<file path="config.mk">
export PLATFORM = asap7
export DESIGN_NAME = dqsw_wrlvl_ctrl
export DESIGN_NICKNAME = d
export VERILOG_FILES = /design/src/rtl/dqsw_wrlvl_ctrl.sv
export SDC_FILE = /design/constraint.sdc
export NUM_CORES = 1
export LEC_CHECK = 0
export BUFFER_PORTS_ARGS = -buffer_cell BUFx2_ASAP7_75t_R
export CAP_MARGIN = 20
export CORE_MARGIN = 1.5
export CORE_UTILIZATION = 41
export CORNER = TC
export DETAILED_ROUTE_END_ITERATION = 7
export PLACE_DENSITY_LB_ADDON = 0.12
export SYNTH_ARGS = -nofsm -noshare
export SYNTH_HDL_FRONTEND = slang
export SYNTH_SLANG_ARGS = --single-unit
</file>
<file path="constraint.sdc">
# times in ps, capacitances in fF
create_clock -name FAB_CLK -period 279 [get_ports FAB_CLK]
set_input_delay 13.95 -clock FAB_CLK [delete_from_list [all_inputs] [get_ports FAB_CLK]]
set_output_delay 13.95 -clock FAB_CLK [all_outputs]
set_load 0.5 [all_outputs]
</file>
<file path="src/rtl/dqsw_wrlvl_ctrl.sv">
// ----------------------------------------------------------------------------
// dqsw_wrlvl_ctrl
// Write-leveling training controller for one DDR4 lane. It resets the lane's
// DQSW transmit delay line, sends DQS pulses, and samples the DQ feedback
// returned by the DRAM. It then steps the delay one tap at a time until the
// feedback has been seen at 0 and then reads back as 1. The tap where that
// happens is reported on TAP_VALUE.
//
// Ports
//   FAB_CLK                    in   fabric clock; all logic uses the rising edge
//   ARST_N                     in   asynchronous active-low reset
//   START                      in   one-cycle request; accepted only while BUSY=0
//   BUSY                       out  training in progress
//   DONE / ERROR               out  one-cycle completion / failure pulses
//   TAP_VALUE                  out  trained tap; held until the next success
//   TX_DATA_0 / OE_DATA_0      out  DQS bit pair and its output enables
//   ODT_EN_0                   out  tied 0
//   EYE_MONITOR_CLEAR_FLAGS_0  out  tied 0
//   DELAY_LINE_LOAD_0          out  one-cycle pulse; returns the delay to base
//   DELAY_LINE_MOVE_0          out  one-cycle pulse; moves the delay one tap
//   DELAY_LINE_DIRECTION_0     out  1 (increment) while BUSY
//   DELAY_LINE_OUT_OF_RANGE_0  in   delay line saturated; aborts training
//   RX_DATA_0                  in   DQ feedback; only bit 0 is used
// ----------------------------------------------------------------------------
module dqsw_wrlvl_ctrl #(
    parameter int TAP_W      = 8,
    parameter int MAX_TAPS   = 255,
    parameter int FB_LATENCY = 12,
    parameter int SAMPLES    = 4,
    parameter int SETTLE     = 8
) (
    input  logic             FAB_CLK,
    input  logic             ARST_N,
    input  logic             START,
    output logic             BUSY,
    output logic             DONE,
    output logic             ERROR,
    output logic [TAP_W-1:0] TAP_VALUE,
    output logic [1:0]       TX_DATA_0,
    output logic [1:0]       OE_DATA_0,
    output logic             ODT_EN_0,
    output logic             EYE_MONITOR_CLEAR_FLAGS_0,
    output logic             DELAY_LINE_LOAD_0,
    output logic             DELAY_LINE_MOVE_0,
    output logic             DELAY_LINE_DIRECTION_0,
    input  logic             DELAY_LINE_OUT_OF_RANGE_0,
    input  logic [1:0]       RX_DATA_0
);

    // One down-counter serves both the settle and the feedback-wait intervals.
    localparam int CNT_MAX = (SETTLE > FB_LATENCY) ? SETTLE : FB_LATENCY;
    localparam int CNT_W   = $clog2(CNT_MAX + 1);
    localparam logic [CNT_W-1:0] SETTLE_LD = CNT_W'(SETTLE - 1);
    localparam logic [CNT_W-1:0] WAIT_LD   = CNT_W'((FB_LATENCY >= 2) ? FB_LATENCY - 2 : 0);
    localparam logic [TAP_W-1:0] MAX_TAP_C = TAP_W'(MAX_TAPS);
    localparam logic [3:0]       SAMPLES_C = 4'(SAMPLES);

    typedef enum logic [3:0] {
        S_IDLE, S_LOAD, S_SETTLE, S_PULSE, S_WAIT, S_SAMPLE, S_STEP, S_PASS, S_FAIL
    } state_t;

    state_t             state_q;
    logic [CNT_W-1:0]   cnt_q;
    logic [TAP_W-1:0]   tap_cnt_q;
    logic [TAP_W-1:0]   tap_value_q;
    logic [3:0]         samp_cnt_q;
    logic               all1_q;
    logic               seen0_q;
    logic               busy_q, done_q, error_q, load_q, move_q;
    logic [1:0]         tx_q, oe_q;

    logic [3:0]         samp_cnt_d;
    logic               all1_d;
    logic               in_training;
    logic               unused_rx;

    assign samp_cnt_d  = samp_cnt_q + 4'd1;
    assign all1_d      = all1_q & RX_DATA_0[0];
    assign in_training = (state_q != S_IDLE) && (state_q != S_PASS) && (state_q != S_FAIL);
    assign unused_rx   = RX_DATA_0[1];

    always_ff @(posedge FAB_CLK or negedge ARST_N) begin
        if (!ARST_N) begin
            state_q     <= S_IDLE;
            cnt_q       <= '0;
            tap_cnt_q   <= '0;
            tap_value_q <= '0;
            samp_cnt_q  <= '0;
            all1_q      <= 1'b0;
            seen0_q     <= 1'b0;
            busy_q      <= 1'b0;
            done_q      <= 1'b0;
            error_q     <= 1'b0;
            load_q      <= 1'b0;
            move_q      <= 1'b0;
            tx_q        <= 2'b00;
            oe_q        <= 2'b00;
        end else begin
            // Pulse-type outputs are valid only in the cycle after they are set.
            done_q  <= 1'b0;
            error_q <= 1'b0;
            load_q  <= 1'b0;
            move_q  <= 1'b0;
            tx_q    <= 2'b00;
            oe_q    <= 2'b00;

            if (in_training && DELAY_LINE_OUT_OF_RANGE_0) begin
                // A saturated delay line aborts training from any training state.
                state_q <= S_FAIL;
                error_q <= 1'b1;
                busy_q  <= 1'b0;
            end else begin
                case (state_q)
                    // PASS/FAIL already show BUSY=0, so a START there is accepted.
                    S_IDLE, S_PASS, S_FAIL: begin
                        if (START) begin
                            state_q    <= S_LOAD;
                            tap_cnt_q  <= '0;
                            seen0_q    <= 1'b0;
                            samp_cnt_q <= '0;
                            all1_q     <= 1'b1;
                            load_q     <= 1'b1;
                            busy_q     <= 1'b1;
                        end else begin
                            state_q <= S_IDLE;
                        end
                    end
                    S_LOAD: begin
                        state_q <= S_SETTLE;
                        cnt_q   <= SETTLE_LD;
                    end
                    S_SETTLE: begin
                        if (cnt_q == '0) begin
                            state_q <= S_PULSE;
                            tx_q    <= 2'b01;
                            oe_q    <= 2'b11;
                        end else begin
                            cnt_q <= cnt_q - 1'b1;
                        end
                    end
                    S_PULSE: begin
                        // With a one-cycle feedback latency there is no wait interval.
                        if (FB_LATENCY < 2) begin
                            state_q <= S_SAMPLE;
                        end else begin
                            state_q <= S_WAIT;
                            cnt_q   <= WAIT_LD;
                        end
                    end
                    S_WAIT: begin
                        if (cnt_q == '0) begin
                            state_q <= S_SAMPLE;
                        end else begin
                            cnt_q <= cnt_q - 1'b1;
                        end
                    end
                    S_SAMPLE: begin
                        all1_q     <= all1_d;
                        samp_cnt_q <= samp_cnt_d;
                        if (samp_cnt_d < SAMPLES_C) begin
                            state_q <= S_PULSE;
                            tx_q    <= 2'b01;
                            oe_q    <= 2'b11;
                        end else if (all1_d && seen0_q) begin
                            state_q     <= S_PASS;
                            tap_value_q <= tap_cnt_q;
                            done_q      <= 1'b1;
                            busy_q      <= 1'b0;
                        end else begin
                            // A 1 seen before any 0 means the scan started
                            // past the edge, so scanning continues.
                            if (!all1_d) begin
                                seen0_q <= 1'b1;
                            end
                            state_q <= S_STEP;
                            // MOVE shows in the STEP cycle itself, except on the last tap.
                            move_q  <= (tap_cnt_q != MAX_TAP_C);
                        end
                    end
                    S_STEP: begin
                        if (tap_cnt_q == MAX_TAP_C) begin
                            state_q <= S_FAIL;
                            error_q <= 1'b1;
                            busy_q  <= 1'b0;
                        end else begin
                            state_q    <= S_SETTLE;
                            cnt_q      <= SETTLE_LD;
                            tap_cnt_q  <= tap_cnt_q + TAP_W'(1);
                            samp_cnt_q <= '0;
                            all1_q     <= 1'b1;
                        end
                    end
                    default: state_q <= S_IDLE;
                endcase
            end
        end
    end

    assign BUSY                      = busy_q;
    assign DONE                      = done_q;
    assign ERROR                     = error_q;
    assign TAP_VALUE                 = tap_value_q;
    assign TX_DATA_0                 = tx_q;
    assign OE_DATA_0                 = oe_q;
    assign ODT_EN_0                  = 1'b0;
    assign EYE_MONITOR_CLEAR_FLAGS_0 = 1'b0;
    assign DELAY_LINE_LOAD_0         = load_q;
    assign DELAY_LINE_MOVE_0         = move_q;
    assign DELAY_LINE_DIRECTION_0    = busy_q;

endmodule

</file>
==> run_results.csv, run 1 <==
group,metric,value,unit
floorplanning,die_area,139.3,um^2
place,gp_congestion,0.5309,
timing,finalClockSkew,6.422,ps
place,dpl_cell_area,38.11,um^2
cells_and_area,antenna_cells,0,
yosys,yosysWarnings,1,
yosys,ys_types,37,
clock_network,cts-buffers-inserted,5,
clock_network,cts_tree,"built",
drt,via_per_inst,6.138,
yosys,syn_area,31.78,um^2
min_path,holdCritPathClass,"in -> async",
timing,finalMaxSlewViolations,0,
timing,hold_ws,-1.599,ps
power_and_ir_drop,irDropWorstVdd,0.003026,V
clock_network,root_buffer,"BUFx2",
cells_and_area,final_cell_mix,"BUFx3 (37), DFFASRHQNx1 (36), TIEHIx1 (36)",
cells_and_area,seqCellArea,13.65,um^2
floorplanning,initial_core_util,42.05,%
cells_and_area,multi_input_area,14.68,um^2
setup_path,slowest_stage,"DFFASRHQNx1",
yosys,ys.flop_type,"DFFASRHQNx1",
clock_network,cts.sinks,36,
clock_network,clock_latency,53,ps
timing,fin_crit,288.6,ps
global_route,grt_use_total,5.576,%
drt,ant_nets,0,
cells_and_area,drive_above_1_share,36.76,%
drt,num_vias,2363,
cells_and_area,syn_to_final_growth,26.10,%
clock_network,clk_pin_slew,36,ps
setup_path,cp-end-kind,"flip-flop",
yosys,yosysSeqAreaShare,42.94,%
drt,totalWireLength,611,um
cells_and_area,final_area,40.08,um^2
yosys,syn_area_per_cell,0.1400,um^2
drt,drc,0,
timing,setup_slack,-9.590,ps
timing,final.period_utilization,103.4,%
power_and_ir_drop,power,0.0005335,W
timing,hold_violations,2,
setup_path,cp_cell_sequence,"OR2x2 > OA31x2 > AOI22x1 > BUFx3 > AND4x1 > AO211x2",
outcome,status,"finished with violations",
timing,max_freq,3.465,GHz
timing,tightest_slew,160.8,ps
timing,setup_violations,10,
timing,rsz0062_at_grt,"true",
cells_and_area,fin_util,53.03,%
power_and_ir_drop,power.leakage,33.60,nW
global_route,overflow,0,
setup_path,worstPathArrival,323,ps
global_route,grt_pass1_wl,1.011,mm
yosys,async_flop_share,100.0,%
drt,wl_per_cell,1.587,um
clock_network,clockBufferDepth,2,
setup_path,cp-start-kind,"flip-flop",
drt,drt_pre_antenna_iters,3,
setup_path,slowest_delay,82,ps
floorplanning,die_h,11.80,um
global_route,grt_pass1_vias,2063,
cells_and_area,finalNetCount,326,
outcome,violations,"hold timing, setup timing",
power_and_ir_drop,powerDensity,13310,nW/um^2
cells_and_area,layout_commonest_cell,"BUFx3",
setup_path,cp_data_required_time,313,ps
place,hpwl,441.8,um
place,port_buffers,21,
floorplanning,coreArea,75.58,um^2
setup_path,path_class,"reg -> reg",
timing,maxSlewHeadroom,49.77,%
clock_network,h-tree-depth,2,
yosys,ys_ff_latch,36,
flow_run,maxCapViolCount,0,
global_route,grt_start_max_net_pins,37,
setup_path,worst-path-max-fanout,7,
floorplanning,fp.dieW,11.80,um
timing,setup_tns,-44.99,ps
yosys,syn_inst,227,
drt,drt_iter0_markers,75,
cells_and_area,fillCellCount,441,
floorplanning,ios,26,
floorplanning,fp-row-count,32,
==> final cells by class <==
class | instances | share of cell area (%)
Inverter | 37 | 4.183
Clock buffer | 7 | 1.601
Sequential cell | 36 | 34.05
Tap cell | 64 | 4.656
Tie cell | 39 | 4.256
Multi-Input combinational cell | 134 | 36.63
Timing Repair Buffer | 67 | 14.44
Clock inverter | 1 | 0.1819
==> state kept, by name, summed over array words and instances, names as in the netlist <==
name,flops
cnt_q,4
DONE,1
ERROR,1
TAP_VALUE,8
DELAY_LINE_LOAD_0,1
DELAY_LINE_MOVE_0,1
all1_q,1
OE_DATA_0,1
tap_cnt_q,8
samp_cnt_q,4
seen0_q,1
BUSY,1
state_q,4
==> power by group <==
| part | internal [W] | switching, W |
|---|---|---|
| logic | 0.000137 | 0.000141 |
| clock network | 0.0000382 | 0.0000517 |
| registers | 0.000143 | 0.0000221 |
==> routing by layer <==
layer  track usage (%)  up-vias  wire (um)
M5               1.461        0         15
M1                   -      921          -
M4               1.331       17         49
M3               10.48      110        287
M7                   0        -          0
M2               14.00     1315        260
M6                   0        0          0
==> per-stage QoR <==
step | setup WS (ps) | std cells
detailed placement | -14.97 | 363
CTS | -5.638 | 382
floorplan | -4.244 | 264
finish | -9.590 | 385
global placement | -12.15 | 363
global route | -15.15 | 385
==> worst max-delay path, delay by kind of cell (launching register included) <==
family / cells / cell delay [ps]
compound gates: 3 / 94
flops: 1 / 82
simple gates: 2 / 64
buf+inv: 1 / 29
==> cells in the mapped netlist, types with 2 or more instances <==
| library cell | instances | area share, % |
|---|---|---|
| NAND2x1 | 9 | 2.5 |
| OR4x1 | 6 | 1.9 |
| AO211x2 | 2 | 1.5 |
| BUFx2 | 8 | 1.8 |
| OR2x2 | 5 | 1.4 |
| OAI21x1 | 5 | 1.8 |
| OAI22x1 | 3 | 1.4 |
| DFFASRHQNx1 | 36 | 43 |
| AOI21x1 | 9 | 3.3 |
| AO21x1 | 14 | 3.9 |
| AND4x1 | 7 | 2.2 |
| INVx3 | 2 | 0.46 |
| OA211x2 | 6 | 2.2 |
| BUFx6f | 4 | 1.8 |
| OA21x2 | 13 | 4.2 |
| OR3x1 | 12 | 3.3 |
| INVx1 | 35 | 4.8 |
| BUFx3 | 3 | 0.83 |
| AO32x1 | 5 | 1.8 |
| NAND3x1 | 3 | 1.5 |
| BUFx4f | 3 | 1.1 |
| AOI22x1 | 3 | 1.4 |
| AND2x2 | 5 | 1.4 |
| AND3x1 | 10 | 2.8 |
| NOR2x1 | 7 | 1.9 |
==> logic make-up (layout without fill, tap and decap cells) <==
kind of cell	after synthesis	count (layout)	synth area share [%]
AND/OR/NAND/NOR	66	66	20.18
adder cells (fa/ha/maj)	1	1	0.4128
XOR/XNOR	1	1	0.5046
flip-flops	36	36	42.94
other	2	39	0.2752
buffers and inverters	55	112	10.87
AO/OA/AOI/OAI	66	66	24.82
==> timing repair <==
item / in CTS / in global routing
hold endpoints to repair: 40 / 0
hold buffers: 4 / 0
endpoints found under the setup margin: 14 / 20
pin swaps: 8 / 7
gates resized for setup: 2 / 2
setup buffers: 7 / 2
gates cloned: 0 / 1
==> final timing paths <==
kind | slack [ps] | cells past startpoint | start | to
worst min-delay path | -2 | 2 | ARST_N | ERROR
worst max register to register | -10 | 6 | state_q[1] | tap_cnt_q[3]
min in group FAB_CLK | 3 | 3 | START | DELAY_LINE_LOAD_0
worst min register to register | 56 | 1 | TAP_VALUE[6] | TAP_VALUE[6]
worst max-delay path | -10 | 6 | state_q[1] | tap_cnt_q[3]
max in group asynchronous | 239 | 2 | ARST_N | state_q[3]
Power figures use the tool's default switching activity.
==> inputs of run 2 (changes only) <==
==> constraint.sdc (replaced) <==
# times in ps, capacitances in fF
create_clock -name FAB_CLK -period 340 [get_ports FAB_CLK]
set_input_delay 17 -clock FAB_CLK [delete_from_list [all_inputs] [get_ports FAB_CLK]]
set_output_delay 17 -clock FAB_CLK [all_outputs]
set_load 0.5 [all_outputs]
==> run_results.csv, run 2 (synthesis results as in run 1) <==
group,metric,value,unit
timing,setup_slack,34.32,ps
global_route,grt_use_total,5.450,%
setup_path,reg2reg_slack,34,ps
cells_and_area,antenna_cells,0,
setup_path,worst-path-max-fanout,10,
floorplanning,die_area,139.3,um^2
timing,finalClockSkew,5.613,ps
floorplanning,die_h,11.80,um
clock_network,cts-buffers-inserted,5,
cells_and_area,finalNetCount,297,
drt,ant_nets,0,
drt,via_per_inst,6.295,
cells_and_area,fin_util,49.17,%
place,hpwl,431.9,um
min_path,holdCritPathClass,"in -> async",
floorplanning,ios,26,
setup_path,rr_worst_depth,6,
setup_path,crit_buf_inv,1,
cells_and_area,seqCellArea,13.65,um^2
power_and_ir_drop,power.leakage,27.79,nW
setup_path,cp-start-kind,"flip-flop",
timing,maxSlewHeadroom,49.83,%
clock_network,cts_setup_buffers,0,
timing,final.period_utilization,89.91,%
cells_and_area,fillCellCount,442,
global_route,grt_pass1_wl,979,um
setup_path,cp-end-kind,"flip-flop",
setup_path,slowest_delay,89,ps
drt,drc,0,
setup_path,cp_data_required_time,375,ps
floorplanning,fp.dieW,11.80,um
floorplanning,initial_core_util,42.05,%
clock_network,cts_tree,"built",
timing,rsz0062_at_grt,"false",
global_route,grt_start_max_net_pins,37,
timing,fin_crit,305.7,ps
setup_path,cp_cell_sequence,"OR2x2 > OA31x2 > AOI22x1 > INVx3 > OR4x1 > OAI21x1",
timing,finalMaxSlewViolations,0,
flow_run,maxCapViolCount,0,
setup_path,path_class,"reg -> reg",
timing,setup_violations,0,
drt,drt_iter0_markers,78,
clock_network,clockBufferDepth,2,
clock_network,root_buffer,"BUFx2",
global_route,grt_pass1_vias,2063,
setup_path,cp_num_cells,6,
setup_path,cp_top_family,"flip-flops",
clock_network,h-tree-depth,2,
cells_and_area,syn_to_final_growth,16.93,%
power_and_ir_drop,powerDensity,10650,nW/um^2
clock_network,clock_latency,54,ps
place,dpl_worst_slack,35.13,ps
cells_and_area,drive_above_1_share,29.45,%
drt,totalWireLength,592,um
setup_path,worstPathArrival,341,ps
drt,drt_pre_antenna_iters,3,
clock_network,cts.sinks,36,
place,gp_congestion,0.5201,
drt,num_vias,2241,
timing,setup_tns,0,ps
floorplanning,coreArea,75.58,um^2
power_and_ir_drop,irDropWorstVdd,0.002449,V
floorplanning,fp-row-count,32,
outcome,status,"complete, no violations",
clock_network,clk_pin_slew,35,ps
timing,hold_violations,0,
drt,wl_per_cell,1.663,um
place,port_buffers,21,
setup_path,slowest_stage,"DFFASRHQNx1",
timing,tightest_slew,160.5,ps
timing,max_freq,3.271,GHz
global_route,overflow,0,
timing,hold_ws,3.334,ps
cells_and_area,multi_input_area,14.59,um^2
cells_and_area,final_cell_mix,"DFFASRHQNx1 (36), TIEHIx1 (36), INVx1 (35)",
[run 2: what timing repair did]
item / in CTS / in global routing
gates resized for setup: 0 / 0
hold buffers: 4 / 0
setup endpoints to repair: 0 / 0
hold endpoints to repair: 40 / 0
[run 2: worst paths after layout]
kind,startpoint,endpoint
setup reg to reg,state_q[0],tap_cnt_q[7]
hold / removal,ARST_N,samp_cnt_q[0]
setup / recovery,state_q[0],tap_cnt_q[7]
hold reg to reg,TAP_VALUE[6],TAP_VALUE[6]
min in group FAB_CLK,RX_DATA_0[0],seen0_q
max in group asynchronous,ARST_N,TAP_VALUE[2]
[run 2: cell type report]
cell class | instances | area share [%]
clock inverter | 1 | 0.1962
clock buffer | 7 | 1.726
sequential | 36 | 36.72
timing repair buffer | 38 | 7.964
tie | 39 | 4.590
multi-input combinational | 134 | 39.27
inverter | 37 | 4.512
tap | 64 | 5.022
[run 2: stage by stage]
stage,cell area (um^2),total power (W),std cells
after floorplan,33.40,0.0003004,264
after global placement,36.16,0.0003229,344
after detailed placement,36.16,0.0003246,344
after CTS,37.16,0.0003983,356
after global routing,37.16,0.0004137,356
final,37.16,0.0003959,356
[run 2: worst reg2reg max path: stages, from the launching register on]
cell and delay (ps):
DFFASRHQNx1 89, OR2x2 36, OA31x2 32, AOI22x1 45
INVx3 30, OR4x1 47, OAI21x1 10
[run 2: where the power goes]
group	total [W]	switching [W]	internal (W)
Clock	0.0000746	0.0000433	0.0000313
Sequential	0.000142	0.0000241	0.000117
Combinational	0.000180	0.000102	0.0000774
[run 2: per-layer routing]
metal / global-route usage [%] / wire, um / up-vias
M4: 1.649 / 38 / 21
M1: - / - / 863
M6: 0 / 0 / 0
M2: 13.24 / 251 / 1274
M5: 1.401 / 17 / 0
M7: 0 / 0 / -
M3: 10.37 / 284 / 83
==> inputs of run 3 (changes only) <==
--- a/config.mk
+++ b/config.mk
@@ -11,6 +11,7 @@
 export CORE_UTILIZATION = 41
 export CORNER = TC
 export DETAILED_ROUTE_END_ITERATION = 7
+export MAX_ROUTING_LAYER = M5
 export PLACE_DENSITY_LB_ADDON = 0.12
 export SYNTH_ARGS = -nofsm -noshare
 export SYNTH_HDL_FRONTEND = slang
==> run_results.csv, run 3 (synthesis results as in run 1) <==
group,metric,value,unit
place,gp_congestion,0.5347,
setup_path,r2r_end,"tap_cnt_q[7]",
drt,drt_iter0_markers,98,
timing,tightest_slew,157.4,ps
outcome,status,"complete, no violations",
timing,setup_violations,0,
cells_and_area,antenna_cells,0,
flow_run,maxCapViolCount,0,
place,port_buffers,21,
setup_path,cp-end-kind,"flip-flop",
setup_path,path_class,"reg -> reg",
clock_network,hold_buffers,4,
clock_network,cts_setup_buffers,0,
clock_network,root_buffer,"BUFx2",
power_and_ir_drop,powerDensity,10660,nW/um^2
floorplanning,ios,26,
setup_path,worstPathArrival,341,ps
timing,max_freq,3.266,GHz
cells_and_area,drive_above_1_share,29.45,%
timing,finalClockSkew,5.659,ps
clock_network,clk_pin_slew,35,ps
timing,fin_crit,306.2,ps
clock_network,ctsResizeCount,0,
floorplanning,die_area,139.3,um^2
floorplanning,die_h,11.80,um
floorplanning,initial_core_util,42.05,%
drt,wl_per_cell,1.666,um
timing,rsz0062_at_grt,"false",
setup_path,cp-start-kind,"flip-flop",
clock_network,clock_latency,54,ps
clock_network,cts_tree,"built",
min_path,holdCritPathClass,"in -> async",
timing,maxSlewHeadroom,50.82,%
drt,num_vias,2235,
clock_network,cts-buffers-inserted,5,
cells_and_area,syn_to_final_growth,16.93,%
floorplanning,fp.dieW,11.80,um
clock_network,clockBufferDepth,2,
setup_path,rr_worst_depth,6,
timing,hold_violations,0,
cells_and_area,fin_util,49.17,%
global_route,grt_use_total,7.069,%
drt,ant_nets,0,
drt,drt_pre_antenna_iters,3,
global_route,overflow,0,
cells_and_area,finalNetCount,297,
drt,drc,0,
global_route,grt_start_max_net_pins,37,
timing,finalMaxSlewViolations,0,
place,hpwl,425.7,um
floorplanning,fp-row-count,32,
setup_path,reg2reg_slack,34,ps
power_and_ir_drop,irDropWorstVdd,0.002044,V
power_and_ir_drop,power.leakage,27.79,nW
setup_path,worst-path-max-fanout,10,
drt,totalWireLength,593,um
cells_and_area,final_cell_mix,"DFFASRHQNx1 (36), TIEHIx1 (36), INVx1 (35)",
setup_path,cp_data_required_time,375,ps
setup_path,timing.rr.start,"state_q[0]",
clock_network,cts.sinks,36,
timing,final.period_utilization,90.07,%
floorplanning,coreArea,75.58,um^2
timing,setup_tns,0,ps
drt,via_per_inst,6.278,
clock_network,h-tree-depth,2,
global_route,grt_pass1_wl,970,um
global_route,grt_pass1_vias,2089,
run 3: how the worst max path moves through the flow:
stage / from / end / slack, ps / cells past startpoint
after floorplan: tap_cnt_q[1] / cnt_q[2] / 55 / 6
after global placement: state_q[0] / tap_cnt_q[7] / 38 / 6
after detailed placement: state_q[0] / tap_cnt_q[1] / 36 / 6
after CTS: state_q[0] / tap_cnt_q[7] / 35 / 6
after global routing: state_q[0] / tap_cnt_q[7] / 24 / 6
final: state_q[0] / tap_cnt_q[7] / 34 / 6
run 3: final cells by class:
class	instances	area, um^2
clock buffer	7	0.6415
clock inverter	1	0.07290
fill	417	38.42
inverter	37	1.677
multi-input combinational	134	14.59
sequential	36	13.65
tap	64	1.866
tie	39	1.706
timing repair buffer	38	2.960
run 3: critical path, cell delays in order (launching register included):
cell	delay (ps)
DFFASRHQNx1	88
OR2x2	35
OA31x2	32
AOI22x1	45
INVx3	30
OR4x1	46
OAI21x1	10
run 3: routing by layer:
metal  track usage (%)  wire length [um]  share of wire [%]
M5               1.729                20                3.4
M7                   -                 0                  0
M2               13.24               255                 43
M4               1.418                37                6.2
M3               10.21               279                 47
M6                   -                 0                  0
run 3: through the flow:
stage / setup slack (ps) / instance area (um^2) / total power, W / hold slack, ps / cells
5_1_grt: 23.64 / 37.16 / 0.0004126 / 5.250 / 356
3_3_place_gp: 37.77 / 36.16 / 0.0003229 / 43.29 / 344
4_1_cts: 34.93 / 37.16 / 0.0003985 / 3.815 / 356
6_report: 33.78 / 37.16 / 0.0003961 / 3.494 / 356
3_5_place_dp: 36.16 / 36.16 / 0.0003237 / 44.43 / 344
2_1_floorplan: 55.40 / 33.40 / 0.0003004 / -4.163 / 264
run 3: power breakdown:
part | internal (W) | total [W] | switching (W)
clock | 0.0000313 | 0.0000752 | 0.0000438
combinational | 0.0000774 | 0.000180 | 0.000102
sequential | 0.000117 | 0.000141 | 0.0000238
total | 0.000226 | 0.000396 | 0.000170
